`config.mk`:
```
export PLATFORM = asap7
export DESIGN_NAME = pulse_debouncer
export DESIGN_NICKNAME = d
export VERILOG_FILES = /design/src/rtl/pulse_pkg.sv /design/src/rtl/sync_ff.sv /design/src/rtl/pulse_debouncer.sv
export SDC_FILE = /design/constraint.sdc
export NUM_CORES = 1
export LEC_CHECK = 0
export BUFFER_PORTS_ARGS = -buffer_cell BUFx2_ASAP7_75t_R
export CAP_MARGIN = 20
export CORE_MARGIN = 2.5
export CORE_UTILIZATION = 52
export CORNER = TC
export DETAILED_ROUTE_END_ITERATION = 6
export HOLD_SLACK_MARGIN = 10.0
export PLACE_DENSITY = 0.72
export SLEW_MARGIN = 10
export SYNTH_ARGS = -nofsm -noshare
export SYNTH_HDL_FRONTEND = slang
export SYNTH_HIERARCHICAL = 1
export SYNTH_MINIMUM_KEEP_SIZE = 0
export SYNTH_SLANG_ARGS = --single-unit
```
`constraint.sdc`:
```
# times in ps, capacitances in fF
create_clock -name in_clock -period 400 [get_ports in_clock]
set_input_delay 40 -clock in_clock [delete_from_list [all_inputs] [get_ports in_clock]]
set_output_delay 40 -clock in_clock [all_outputs]
set_load 1 [all_outputs]
```
`src/rtl/pulse_pkg.sv`:
```
// rtl/pulse_pkg.sv - shared types and constants for the pulse conditioning blocks
package pulse_pkg;

  // Threshold / counter width, shared with the pulse extender.
  localparam int THRESH_W = 8;

  // Smallest legal stability threshold; a zero request is raised to this.
  localparam logic [THRESH_W-1:0] THRESH_MIN = 8'd1;

  typedef enum logic [1:0] {
    IDLE_LOW,
    WAIT_HIGH,
    IDLE_HIGH,
    WAIT_LOW
  } deb_state_t;

  // Clamp a requested threshold into 1..255.
  function automatic logic [THRESH_W-1:0] coerce_thresh(input logic [THRESH_W-1:0] value);
    return (value < THRESH_MIN) ? THRESH_MIN : value;
  endfunction

endpackage

```
`src/rtl/sync_ff.sv`:
```
// rtl/sync_ff.sv - multi-flop synchroniser for a single asynchronous bit
module sync_ff #(
  parameter int STAGES = 2
) (
  input  logic in_clock,
  input  logic in_reset_n,
  input  logic in_d,
  output logic out_q
);

  logic [STAGES-1:0] chain;

  // Shift the raw bit through the chain; only the last flop is used downstream.
  always_ff @(posedge in_clock or negedge in_reset_n) begin
    if (!in_reset_n) begin
      chain <= '0;
    end else begin
      chain <= {chain[STAGES-2:0], in_d};
    end
  end

  assign out_q = chain[STAGES-1];

endmodule

```
`src/rtl/pulse_debouncer.sv`:
```
// rtl/pulse_debouncer.sv - synchronise and debounce a raw pulse into level and edge events
module pulse_debouncer
  import pulse_pkg::*;
#(
  parameter int SYNC_STAGES    = 2,
  parameter int DEFAULT_THRESH = 4
) (
  input  logic                in_clock,
  input  logic                in_reset_n,
  input  logic                in_set,
  input  logic [THRESH_W-1:0] in_value,
  output logic                out_ack,
  input  logic                in_raw,
  output logic                out_level,
  output logic                out_pulse,
  output logic                out_fall
);

  logic                s;
  logic [THRESH_W-1:0] thresh;
  logic [THRESH_W-1:0] cnt;
  logic [THRESH_W-1:0] cnt_nxt;
  deb_state_t          state;
  deb_state_t          state_nxt;
  logic                level_nxt;
  logic                pulse_nxt;
  logic                fall_nxt;

  sync_ff #(
    .STAGES (SYNC_STAGES)
  ) u_sync_raw (
    .in_clock   (in_clock),
    .in_reset_n (in_reset_n),
    .in_d       (in_raw),
    .out_q      (s)
  );

  // Threshold register and its acknowledge; a new value takes effect on the following edge.
  always_ff @(posedge in_clock or negedge in_reset_n) begin
    if (!in_reset_n) begin
      thresh  <= THRESH_W'(DEFAULT_THRESH);
      out_ack <= 1'b0;
    end else begin
      out_ack <= in_set;
      if (in_set) begin
        thresh <= coerce_thresh(in_value);
      end
    end
  end

  // FSM state, stability counter and registered outputs.
  always_ff @(posedge in_clock or negedge in_reset_n) begin
    if (!in_reset_n) begin
      state     <= IDLE_LOW;
      cnt       <= '0;
      out_level <= 1'b0;
      out_pulse <= 1'b0;
      out_fall  <= 1'b0;
    end else begin
      state     <= state_nxt;
      cnt       <= cnt_nxt;
      out_level <= level_nxt;
      out_pulse <= pulse_nxt;
      out_fall  <= fall_nxt;
    end
  end

  // Next state: a level is committed only after thresh+1 consecutive matching samples of s.
  always_comb begin
    state_nxt = state;
    cnt_nxt   = cnt;
    level_nxt = out_level;
    pulse_nxt = 1'b0;
    fall_nxt  = 1'b0;
    case (state)
      IDLE_LOW: begin
        if (s) begin
          state_nxt = WAIT_HIGH;
          cnt_nxt   = THRESH_W'(1);
        end
      end
      WAIT_HIGH: begin
        if (!s) begin
          state_nxt = IDLE_LOW;
          cnt_nxt   = '0;
        end else if (cnt >= thresh) begin
          state_nxt = IDLE_HIGH;
          level_nxt = 1'b1;
          pulse_nxt = 1'b1;
          cnt_nxt   = '0;
        end else begin
          cnt_nxt = cnt + THRESH_W'(1);
        end
      end
      IDLE_HIGH: begin
        if (!s) begin
          state_nxt = WAIT_LOW;
          cnt_nxt   = THRESH_W'(1);
        end
      end
      WAIT_LOW: begin
        if (s) begin
          state_nxt = IDLE_HIGH;
          cnt_nxt   = '0;
        end else if (cnt >= thresh) begin
          state_nxt = IDLE_LOW;
          level_nxt = 1'b0;
          fall_nxt  = 1'b1;
          cnt_nxt   = '0;
        end else begin
          cnt_nxt = cnt + THRESH_W'(1);
        end
      end
      default: begin
        state_nxt = IDLE_LOW;
        cnt_nxt   = '0;
      end
    endcase
  end

endmodule

```
# Word-level counts from Yosys, hierarchy flattened
# Index checks and enable logic that the tools add are counted.
[word_totals] regBits=24 output_inout_bits=4 wordCells=51
[classes] add_sub_neg=1 n_lt_le_gt_ge=2 n_eq_ne=11 muxes=24 n_reduce_logical=5
[ops] op="$mux W8" count=6
[ops] op="$pmux W8 S4" count=1
[ops] op="$mux W2" count=6
[ops] op="$mux W1" count=9
[ops] op="$add A8 B1 Y8 const B" count=1
[ops] op="$ge A8 B8 Y1" count=1
[ops] op="$lt A8 B1 Y1 const B" count=1
[ops] op="$ne A2 B2 Y1 const B" count=4
[ops] op="$pmux W2 S4" count=1
[ops] op="$reduce_and A5 Y1" count=1
[ops] op="$eq A2 B2 Y1 const B" count=2
[ops] op="$ne A2 B1 Y1 const B" count=2
[ops] op="$reduce_and A4 Y1" count=1
[ops] op="$ne A3 B2 Y1 const B" count=1
[ops] op="$ne A3 B3 Y1 const B" count=1
[ops] op="$eq A2 B1 Y1 const B" count=1
[ops] op="$logic_not A2 Y1" count=1
[ops] op="$pmux W1 S2" count=1
[ops] op="$reduce_and A2 Y1" count=1
[ops] op="$reduce_bool A2 Y1" count=1

# Depth between registers and ports, before layout
# Gate-level depths: netlist of the first run.
[depth] word_depth=4 ltp_mapped=8 mapped_depth_nobuf=7

# Hierarchy
# Netlist of the first run, hierarchy kept.
[modules_own_cells] mod="pulse_debouncer" n_inst=1 cells_each=130 area_per_inst_um2=18.021 seq_area_each_um2=8.340
[modules_own_cells] mod="sync_ff" n_inst=1 cells_each=5 area_per_inst_um2=0.948 seq_area_each_um2=0.758

# Least setup slack after synthesis of the first run
# OpenSTA, ideal clock, no wires.
[synth_timing] path_type="register -> register" from="register cnt[5]" to="register cnt[6]" arrival_ps=288.5 setup_slack_ps=103.1 stages_incl_launch_ff=9 period_less_slack_ps=296.9 path_cell_list="DFFASRHQNx1 -> INVx3 -> NOR2x1 -> OR4x1 -> OA211x2 -> OA211x2 -> BUFx6f -> AO21x1 -> AO21x2"
[synth_between] elab_chain_cells=4
[synth_lines] element="start: declaration" line_no="pulse_debouncer.sv:21" source="logic [THRESH_W-1:0] cnt;"
[synth_lines] element="start signal: assignment" line_no="pulse_debouncer.sv:61" source="cnt <= cnt_nxt;"
[synth_lines] element="$add A8 B1 Y8 or $ge A8 B8 Y1 (tied branches)"
[synth_lines] element="$mux W8 (*)" line_no="pulse_debouncer.sv:86, pulse_debouncer.sv:105"
[synth_lines] element="$mux W8, on equally long branches" line_no="pulse_debouncer.sv:102, pulse_debouncer.sv:83"
[synth_lines] element="$pmux W8 S4 (*)" line_no="pulse_debouncer.sv:75" source="case (state)"
# Mark *: on every way between the ends. The rest lies on a longest branch, timed or not.
# A chain may end at the register's enable or synchronous reset.

# Final worst setup path of the first run
[layout_timing] from="register cnt[5]" to="register cnt[5]"
# The elaborated chain is that of the path after synthesis.

==> results of run 1 <==
power by group through the flow:
stage / Combinational [mW] / Sequential, mW / Clock, mW
CTS: 0.0669 / 0.0773 / 0.0310
finish: 0.0671 / 0.0774 / 0.0306
global placement: 0.0646 / 0.0788 / 0
detailed placement: 0.0658 / 0.0793 / 0
floorplan: 0.0673 / 0.0738 / 0
global route: 0.0701 / 0.0783 / 0.0333
layout make-up:
| cell class | count | area share |
|---|---|---|
| flip-flops and latches | 24 | 0.4026 |
| well taps | 42 | 0.05419 |
| repair buffers | 21 | 0.06774 |
| clock inverters | 1 | 0.003226 |
| clock buffers | 3 | 0.009677 |
| multi-input cells | 79 | 0.3600 |
| tie cells | 24 | 0.04645 |
| inverters | 26 | 0.05613 |
cells in the mapped netlist, drive strengths merged (2+ instances only):
| cell type | instances |
|---|---|
| AND2 | 12 |
| AND3 | 5 |
| AO21 | 18 |
| AO221 | 2 |
| AOI21 | 2 |
| BUF | 4 |
| DFFASRHQN | 24 |
| INV | 26 |
| NAND2 | 6 |
| NOR2 | 5 |
| OA21 | 3 |
| OA211 | 5 |
| OA22 | 2 |
| OR2 | 4 |
| OR3 | 2 |
| OR4 | 4 |
| TIEHI | 2 |
cell usage in the layout, fill, tap and decap left out, types with 3 or more instances in the layout:
| cell type | instances |
|---|---|
| INVx3 | 4 |
| TIEHIx1 | 24 |
| INVx1 | 20 |
| AND2x2 | 12 |
| NOR2x1 | 5 |
| BUFx2 | 24 |
| DFFASRHQNx1 | 24 |
| OA211x2 | 5 |
| AND3x1 | 4 |
| AO21x1 | 13 |
| OR4x1 | 4 |
| NAND2x1 | 6 |
| OR2x2 | 4 |
| INVx2 | 3 |
| AO21x2 | 5 |
| OA21x2 | 3 |
logic make-up after synthesis:
group           count (synthesis)  share of synthesized area
simple gates                   42                     0.2129
compound gates                 36                     0.2075
buf+inv                        30                    0.08686
flops                          24                     0.4796
other cells                     2                   0.004612
xor+xnor                        1                   0.008455
per-layer routing:
| metal | global-route usage | up-vias | part of all wire |
|---|---|---|---|
| M5 | 0.007000 | 0 | 0.0093 |
| M3 | 0.06582 | 53 | 0.47 |
| M2 | 0.06289 | 692 | 0.37 |
| M4 | 0.02253 | 5 | 0.15 |
| M1 | - | 510 | - |
| M7 | 0 | - | 0 |
| M6 | 0 | 0 | 0 |
critical path: stages, from the launching register on:
cell and delay (ps):
DFFASRHQNx1 85, INVx3 20, NOR2x1 16, OR4x1 38
OA211x2 38, OA211x2 56, AND3x2 27, AO221x2 34
worst paths after layout:
path                                               startpoint                       endpoint  slack, ps  cells after the start
worst max-delay path                       cnt[5]$_DFFE_PN0P_             cnt[5]$_DFFE_PN0P_         86                      7
worst min-delay path                               in_reset_n            out_pulse$_DFF_PN0_         12                      2
worst max register to register             cnt[5]$_DFFE_PN0P_             cnt[5]$_DFFE_PN0P_         86                      7
worst min register to register  u_sync_raw/chain[0]$_DFF_PN0_  u_sync_raw/chain[1]$_DFF_PN0_         51                      1
max in group asynchronous                          in_reset_n          thresh[2]$_DFFE_PN1P_        332                      2
min in group in_clock                                  in_raw  u_sync_raw/chain[0]$_DFF_PN0_         18                      3
sequential cells by signal, indices dropped and copies added (netlist names):
register          cells
cnt                   8
thresh                8
state                 2
u_sync_raw/chain      2
out_ack               1
out_fall              1
out_level             1
out_pulse             1
==> results by group, run 1 <==
Final layout
  – Synth-to-Final Area Change: 19.14%
  – Final Util: 0.6650
  – Register Area: 9.098 µm²
  – Filler Cell Count: 177
  – Design area: 22.60 µm²
  – Multi-input gate area: 8.136 µm²
  – Post-Layout Cell Count: 220
  – Antenna diode count: 0
  – Post-layout net count: 191
  – Share of cells above drive strength 1: 0.3764

Place
  – Cells after DPL: 210
  – Placement Cell Area: 21.87 µm²
  – Worst slack, placed: 88.79 ps
  – Port bufs: 15
  – DP Wirelength: 252.9 µm
  – Final GP Congestion: 0.5115

CTS
  – Num CTS Buffers: 3
  – Root Driver: BUFx2
  – Post-cts resize count: 0
  – Clock Latency Late Sink: 50 ps
  – Post-CTS setup buffers: 0
  – H-tree levels: 1
  – # clock sinks: 24
  – Hold buffer count at CTS: 6
  – Worst-case clock buffer depth: 2
  – CTS tree: built
  – Clock transition at path regs: 42 ps

Logic synthesis
  – Asr flop ratio synth: 1.000
  – Synthesis warning total: 33
  – Post-synthesis sequential area ratio: 0.4796
  – Post-synthesis cell type count: 33
  – #FFs+latches synth: 24
  – Largest area contributor in the netlist: DFFASRHQNx1
  – Syn Inst Count: 135
  – Synth top area cells: DFFASRHQNx1 (48%), AO21x1 (6.0%), AND2x2 (5.5%)
  – Synth top area share: 0.4796
  – Syn_area_per_cell: 0.1405 µm²
  – Top_reg_cell synth: DFFASRHQNx1
  – Synth Cell Area: 18.97 µm²

Status
  – Status: finished clean

Routing
  – WL M3: 153 µm
  – WL final: 323 µm
  – Wire per inst: 1.468 µm
  – Drt first pass iters: 4
  – M2 wire length: 120 µm
  – Vias: 1260
  – Via density: 5.727
  – M4 routed wirelength: 47 µm
  – Drt drc: 0
  – Post-DRT Antenna Nets: 0
  – First DRT Iteration DRCs: 35

STA
  – Setup Viol. Count Final: 0
  – Max Freq: 3183 MHz
  – Pins Over Slew Limit: 0
  – Final Hold Viols: 0
  – Setup TNS: 0 ps
  – RSZ-0062 raised after global routing: no
  – Worst clock skew: 5.132 ps
  – Slew HR: 0.6799
  – Tmin final: 314.1 ps
  – Slew @ Worst Pin: 102.4 ps
  – Crit share post-route: 0.7853
  – Slack of the critical path: 85.87 ps
  – Hold WS: 12.02 ps

Power
  – Leakage: 14.53 nW
  – Power per cell area: 7749 nW/µm²
  – Switch share: 0.3824
  – Seq pwr share: 0.442
  – Comb pwr share: 0.383
  – Max rail drop VDD: 1.809 mV
  – Power share of the clock group: 0.175
  – Switching power: 0.06697 mW
  – Pint: 0.1081 mW
  – Overall power: 0.1751 mW

Setup path
  – Crit path required time: 451 ps
  – Critical path capture point type: register
  – Worst path arrival time: 366 ps
  – Crit-path max FO: 14
  – Critical path type: register to register
  – Startpoint Class: register

Run
  – MaxCap Viol Count: 0

Die
  – Die boundary width: 11.04 µm
  – Die area: 121.9 µm²
  – Num ports: 16
  – Initial Utilization: 0.5581
  – CORE AREA: 33.99 µm²
  – Height of the die: 11.04 µm
  – Num rows: 21

Global route
  – Total routing usage reported by global routing: 0.03247
  – Total congestion overflow: 0
  – Vias in the first global route: 1228
  – Largest net degree at the start of global routing: 25
  – First-pass GRT wire length: 530 µm

Worst hold path
  – HP Class: input port to async pin
(Power assumes the default switching activity.)
==> inputs of run 2 (changes only) <==
--- a/config.mk
+++ b/config.mk
@@ -12,7 +12,7 @@
 export CORNER = TC
 export DETAILED_ROUTE_END_ITERATION = 6
 export HOLD_SLACK_MARGIN = 10.0
-export PLACE_DENSITY = 0.72
+export PLACE_DENSITY = 0.74
 export SLEW_MARGIN = 10
 export SYNTH_ARGS = -nofsm -noshare
 export SYNTH_HDL_FRONTEND = slang
==> constraint.sdc (replaced) <==
# times in ps, capacitances in fF
create_clock -name in_clock -period 270 [get_ports in_clock]
set_input_delay 27 -clock in_clock [delete_from_list [all_inputs] [get_ports in_clock]]
set_output_delay 27 -clock in_clock [all_outputs]
set_load 1 [all_outputs]
==> run 2 against run 1 <==
Compared with the run above: the flow now finishes with violations (setup timing); combinational power up 97%; global-route usage rose by 0.45 points; cell count rose by 17%; maximum frequency is 9.9% higher; routed wire length up 12%; critical path depth did not move; cell area grew 14%; sequential power rose by 36%; utilization increased by 9.5 points; largest power group is now combinational cells.
==> results by group, run 2 (synthesis gave the netlist of run 1 again) <==
Status
  – Status: finished with violations
  – Failing checks: setup timing

Power
  – Power share of the clock group: 0.165
  – Max rail drop VDD: 2.918 mV
  – Switching power: 0.1069 mW
  – Comb pwr share: 0.466
  – Leakage: 19.22 nW
  – Switch share: 0.3762
  – Overall power: 0.2840 mW
  – Seq pwr share: 0.369
  – Power per cell area: 11000 nW/µm²
  – Pint: 0.1771 mW

CTS
  – Clock transition at path regs: 43 ps
  – H-tree levels: 1
  – Clock Latency Late Sink: 51 ps
  – Root Driver: BUFx2
  – # clock sinks: 24
  – CTS tree: built
  – Worst-case clock buffer depth: 2
  – Num CTS Buffers: 3

Setup path
  – Most used cell, CP: OA211x2
  – Worst path arrival time: 339 ps
  – Crit path required time: 324 ps
  – Register-to-Register Setup Slack: -16 ps
  – Slowest stage cell, crit path: DFFASRHQNx1
  – Crit-path max FO: 7
  – Crit-path cells: INVx3, NOR2x1, OR4x1, OA211x2, OA211x2, AND3x2, AO221x2
  – Critical path capture point type: register
  – Worst path max stage delay: 77 ps
  – Critical path type: register to register
  – Reg2reg start: cnt[5]$_DFFE_PN0P_
  – FF-to-FF path depth: 7
  – Startpoint Class: register
  – RR Endpoint: cnt[5]$_DFFE_PN0P_

Final layout
  – Final Util: 0.7598
  – Register Area: 9.098 µm²
  – Share of cells above drive strength 1: 0.4861
  – Commonest non-fill, non-tap cell in the layout: BUFx2
  – Largest regs: cnt x8, thresh x8
  – Post-Layout Cell Count: 258
  – Most frequent cells in the layout: BUFx2 (37), DFFASRHQNx1 (24), TIEHIx1 (24), BUFx3 (23), INVx1 (20)
  – Post-layout net count: 229
  – Synth-to-Final Area Change: 36.12%
  – Filler Cell Count: 178
  – Multi-input gate area: 8.252 µm²
  – Antenna diode count: 0
  – Design area: 25.82 µm²

Global route
  – Total routing usage reported by global routing: 0.03699
  – Total congestion overflow: 0
  – First-pass GRT wire length: 613 µm
  – Largest net degree at the start of global routing: 24
  – Vias in the first global route: 1446

STA
  – Setup Viol. Count Final: 12
  – Slack of the critical path: -15.80 ps
  – Setup TNS: -130.9 ps
  – Hold WS: 12.61 ps
  – Pins Over Slew Limit: 0
  – Crit share post-route: 1.059
  – Worst clock skew: 4.680 ps
  – Final Hold Viols: 0
  – Slew @ Worst Pin: 97.67 ps
  – Tmin final: 285.8 ps
  – RSZ-0062 raised after global routing: yes
  – Slew HR: 0.6948
  – Max Freq: 3499 MHz

Place
  – DP Wirelength: 266.7 µm
  – Port bufs: 15
  – Final GP Congestion: 0.4875
  – Worst slack, placed: -27.52 ps
  – Cells after DPL: 228
  – Placement Cell Area: 23.44 µm²

Die
  – Initial Utilization: 0.5581
  – Die area: 121.9 µm²
  – CORE AREA: 33.99 µm²
  – Num ports: 16
  – Height of the die: 11.04 µm
  – Num rows: 21
  – Die boundary width: 11.04 µm

Routing
  – Via density: 5.826
  – First DRT Iteration DRCs: 31
  – Vias: 1503
  – Drt drc: 0
  – Drt first pass iters: 4
  – Wire per inst: 1.403 µm
  – WL final: 362 µm
  – Post-DRT Antenna Nets: 0

Worst hold path
  – HP Class: input port to register
  – Hold path depth: 3
  – Endpoint, Worst Hold: out_ack$_DFF_PN0_
  – Hold Crit Start: in_set

Run
  – MaxCap Viol Count: 0
## run 2: changes by cell type in the layout (fill, tap and decap cells not counted), sizes merged
| cell | delta |
|---|---|
| OA211 | +1 |
| BUF | +37 |
## run 2: metal layers
metal,vias up,routed length [µm],global-route usage
M5,0,5,0.007000
M3,79,173,0.07377
M7,-,0,0
M6,0,0,0
M4,10,51,0.02025
M1,588,-,-
M2,826,131,0.07869
## run 2: critical path: cells and delay by family (launching register included)
| family | cells | cell delay, ps |
|---|---|---|
| AOI/OAI and AO/OA | 3 | 120 |
| buffers and inverters | 1 | 18 |
| DFF | 1 | 77 |
| and+or+nand+nor | 3 | 73 |
## run 2: power by group through the flow
stage	registers, mW	clock network, mW	logic (mW)
finish	0.105	0.0468	0.132
global route	0.106	0.0500	0.138
global placement	0.109	0	0.116
detailed placement	0.109	0	0.119
floorplan	0.109	0	0.100
CTS	0.105	0.0470	0.131
## run 2: area by class of cell
type | count | area share
Clock inverter | 1 | 0.002823
Timing Repair Buffer | 58 | 0.1796
Clock buffer | 3 | 0.008470
Multi-Input combinational cell | 80 | 0.3196
Inverter | 26 | 0.04912
Sequential cell | 24 | 0.3523
Tie cell | 24 | 0.04065
Tap cell | 42 | 0.04743
## run 2: timing repair
item / CTS / global route
endpoints found under the hold margin: 34 / 0
cloned: 1 / 0
pin swaps: 8 / 5
gates resized for setup: 0 / 0
hold buffers: 19 / 0
setup buffers: 3 / 3
setup endpoints to repair: 9 / 12
## run 2: worst max-delay path by stage
stage / from / to / slack (ps) / depth (start not counted)
2_1_floorplan: cnt[5]$_DFFE_PN0P_ / cnt[1]$_DFFE_PN0P_ / -23 / 8
3_3_place_gp: cnt[5]$_DFFE_PN0P_ / cnt[5]$_DFFE_PN0P_ / -23 / 7
3_5_place_dp: thresh[7]$_DFFE_PN0P_ / cnt[5]$_DFFE_PN0P_ / -28 / 7
4_1_cts: cnt[5]$_DFFE_PN0P_ / cnt[5]$_DFFE_PN0P_ / -17 / 7
5_1_grt: thresh[7]$_DFFE_PN0P_ / cnt[5]$_DFFE_PN0P_ / -24 / 7
6_report: cnt[5]$_DFFE_PN0P_ / cnt[5]$_DFFE_PN0P_ / -16 / 7
==> inputs of run 3 (changes only) <==
--- a/config.mk
+++ b/config.mk
@@ -13,6 +13,7 @@
 export DETAILED_ROUTE_END_ITERATION = 6
 export HOLD_SLACK_MARGIN = 10.0
 export PLACE_DENSITY = 0.74
+export SKIP_CTS_REPAIR_TIMING = 1
 export SLEW_MARGIN = 10
 export SYNTH_ARGS = -nofsm -noshare
 export SYNTH_HDL_FRONTEND = slang
==> run 3 against run 2 <==
Compared with the run above: the flow still finishes with violations (setup timing); combinational power hardly changed; first-iteration DRC count stayed put; sequential share of layout area is 0.12 points higher; clock-buffer cell count stayed put; sequential cell count stayed put; highest routed layer unchanged.
==> results by group, run 3 (synthesis gave the netlist of run 1 again) <==
Place
  – Port bufs: 15
  – DP Wirelength: 266.7 µm
  – Final GP Congestion: 0.4875
  – Placement Cell Area: 23.44 µm²

Power
  – Seq pwr share: 0.370
  – Power per cell area: 11080 nW/µm²
  – Comb pwr share: 0.467
  – Overall power: 0.2850 mW
  – Power share of the clock group: 0.163
  – Pint: 0.1778 mW
  – Leakage: 19.06 nW
  – Switching power: 0.1072 mW
  – Switch share: 0.3761
  – Max rail drop VDD: 2.928 mV

Setup path
  – WP buf/inv: 1
  – Crit path required time: 323 ps
  – Crit-path max FO: 7
  – Crit-path cells: INVx1, AND2x2, OR4x1, OA211x2, OA211x2, AND3x2, AO221x2
  – Family with the most delay on the worst path: compound AO/OA/AOI/OAI gates
  – Critical path capture point type: register
  – Most used cell, CP: OA211x2
  – Critical path type: register to register
  – Worst path arrival time: 341 ps
  – Worst path max stage delay: 70 ps
  – Slowest stage cell, crit path: DFFASRHQNx1
  – Startpoint Class: register

Worst hold path
  – HP Class: input port to register

Final layout
  – Post-layout net count: 228
  – Design area: 25.73 µm²
  – Synth-to-Final Area Change: 35.66%
  – Final Util: 0.7572
  – Most frequent cells in the layout: BUFx2 (37), DFFASRHQNx1 (24), TIEHIx1 (24), BUFx3 (22), INVx1 (20)
  – Antenna diode count: 0
  – Largest regs: cnt x8, thresh x8
  – Commonest non-fill, non-tap cell in the layout: BUFx2
  – Share of cells above drive strength 1: 0.4837

STA
  – Setup Viol. Count Final: 12
  – Worst clock skew: 4.843 ps
  – Slew @ Worst Pin: 97.58 ps
  – Final Hold Viols: 0
  – RSZ-0062 raised after global routing: yes
  – Max Freq: 3476 MHz
  – Pins Over Slew Limit: 0
  – Slack of the critical path: -17.69 ps
  – Crit share post-route: 1.066
  – Tmin final: 287.7 ps
  – Slew HR: 0.6951

Run
  – MaxCap Viol Count: 0

Routing
  – First DRT Iteration DRCs: 31
  – WL final: 362 µm
  – Wire per inst: 1.409 µm
  – Vias: 1500
  – Drt drc: 0
  – Via density: 5.837
  – Post-DRT Antenna Nets: 0
  – Drt first pass iters: 3

CTS
  – H-tree levels: 1
  – Num CTS Buffers: 3
  – # clock sinks: 24
  – CTS tree: built
  – Clock transition at path regs: 43 ps
  – Root Driver: BUFx2
  – Worst-case clock buffer depth: 2
  – Clock Latency Late Sink: 50 ps

Die
  – Num rows: 21
  – Initial Utilization: 0.5581
  – Die boundary width: 11.04 µm
  – Height of the die: 11.04 µm
  – Num ports: 16
  – Die area: 121.9 µm²
  – CORE AREA: 33.99 µm²

Status
  – Failing checks: setup timing
  – Status: finished with violations

Global route
  – First-pass GRT wire length: 552 µm
  – Vias in the first global route: 1330
  – Largest net degree at the start of global routing: 25
  – Total congestion overflow: 0
  – Total routing usage reported by global routing: 0.03348
-- run 3: worst paths after layout --
check / from / end / slack, ps / cells after the start
worst max-delay path: thresh[7]$_DFFE_PN0P_ / cnt[5]$_DFFE_PN0P_ / -18 / 7
worst min-delay path: in_set / out_ack$_DFF_PN0_ / 13 / 3
worst max register to register: thresh[7]$_DFFE_PN0P_ / cnt[5]$_DFFE_PN0P_ / -18 / 7
worst min register to register: u_sync_raw/chain[0]$_DFF_PN0_ / u_sync_raw/chain[1]$_DFF_PN0_ / 49 / 1
max in group asynchronous: in_reset_n / cnt[7]$_DFFE_PN0P_ / 195 / 5
min in group asynchronous: in_reset_n / thresh[2]$_DFFE_PN1P_ / 19 / 5
-- run 3: through the flow --
step / setup slack (ps) / setup TNS (ps) / hold WS (ps) / instances
after floorplan: -23.36 / -147.8 / 0.3324 / 157
final: -17.69 / -148.0 / 13.04 / 257
after detailed placement: -27.52 / -158.3 / 32.53 / 228
after global placement: -22.51 / -122.0 / 32.57 / 228
after global routing: -26.13 / -233.3 / 11.86 / 257
after CTS: -29.29 / -188.5 / -31.89 / 232
-- run 3: worst min-delay path, stage by stage --
cell and delay [ps]:
BUFx2 15, BUFx2 24, BUFx2 21
-- run 3: layer usage --
metal / GRT usage / routed length (µm) / vias up
M1: - / - / 586
M2: 0.07036 / 129 / 827
M3: 0.06483 / 174 / 79
M4: 0.02123 / 52 / 8
M5: 0.007000 / 5 / 0
M6: 0 / 0 / 0
M7: 0 / 0 / -
-- run 3: area by class of cell --
class / count / area (µm²)
Sequential cell: 24 / 9.098
Multi-Input combinational cell: 80 / 8.252
Fill cell: 176 / 8.252
Timing Repair Buffer: 57 / 4.549
Inverter: 26 / 1.268
Tap cell: 42 / 1.225
Tie cell: 24 / 1.050
Clock buffer: 3 / 0.2187
Clock inverter: 1 / 0.07290
-- run 3: power by group through the flow --
stage	clock network [mW]	registers, mW	logic [mW]
4_1_cts	0.0470	0.106	0.119
2_1_floorplan	0	0.109	0.100
3_3_place_gp	0	0.109	0.116
5_1_grt	0.0496	0.107	0.138
6_report	0.0466	0.105	0.133
3_5_place_dp	0	0.109	0.119
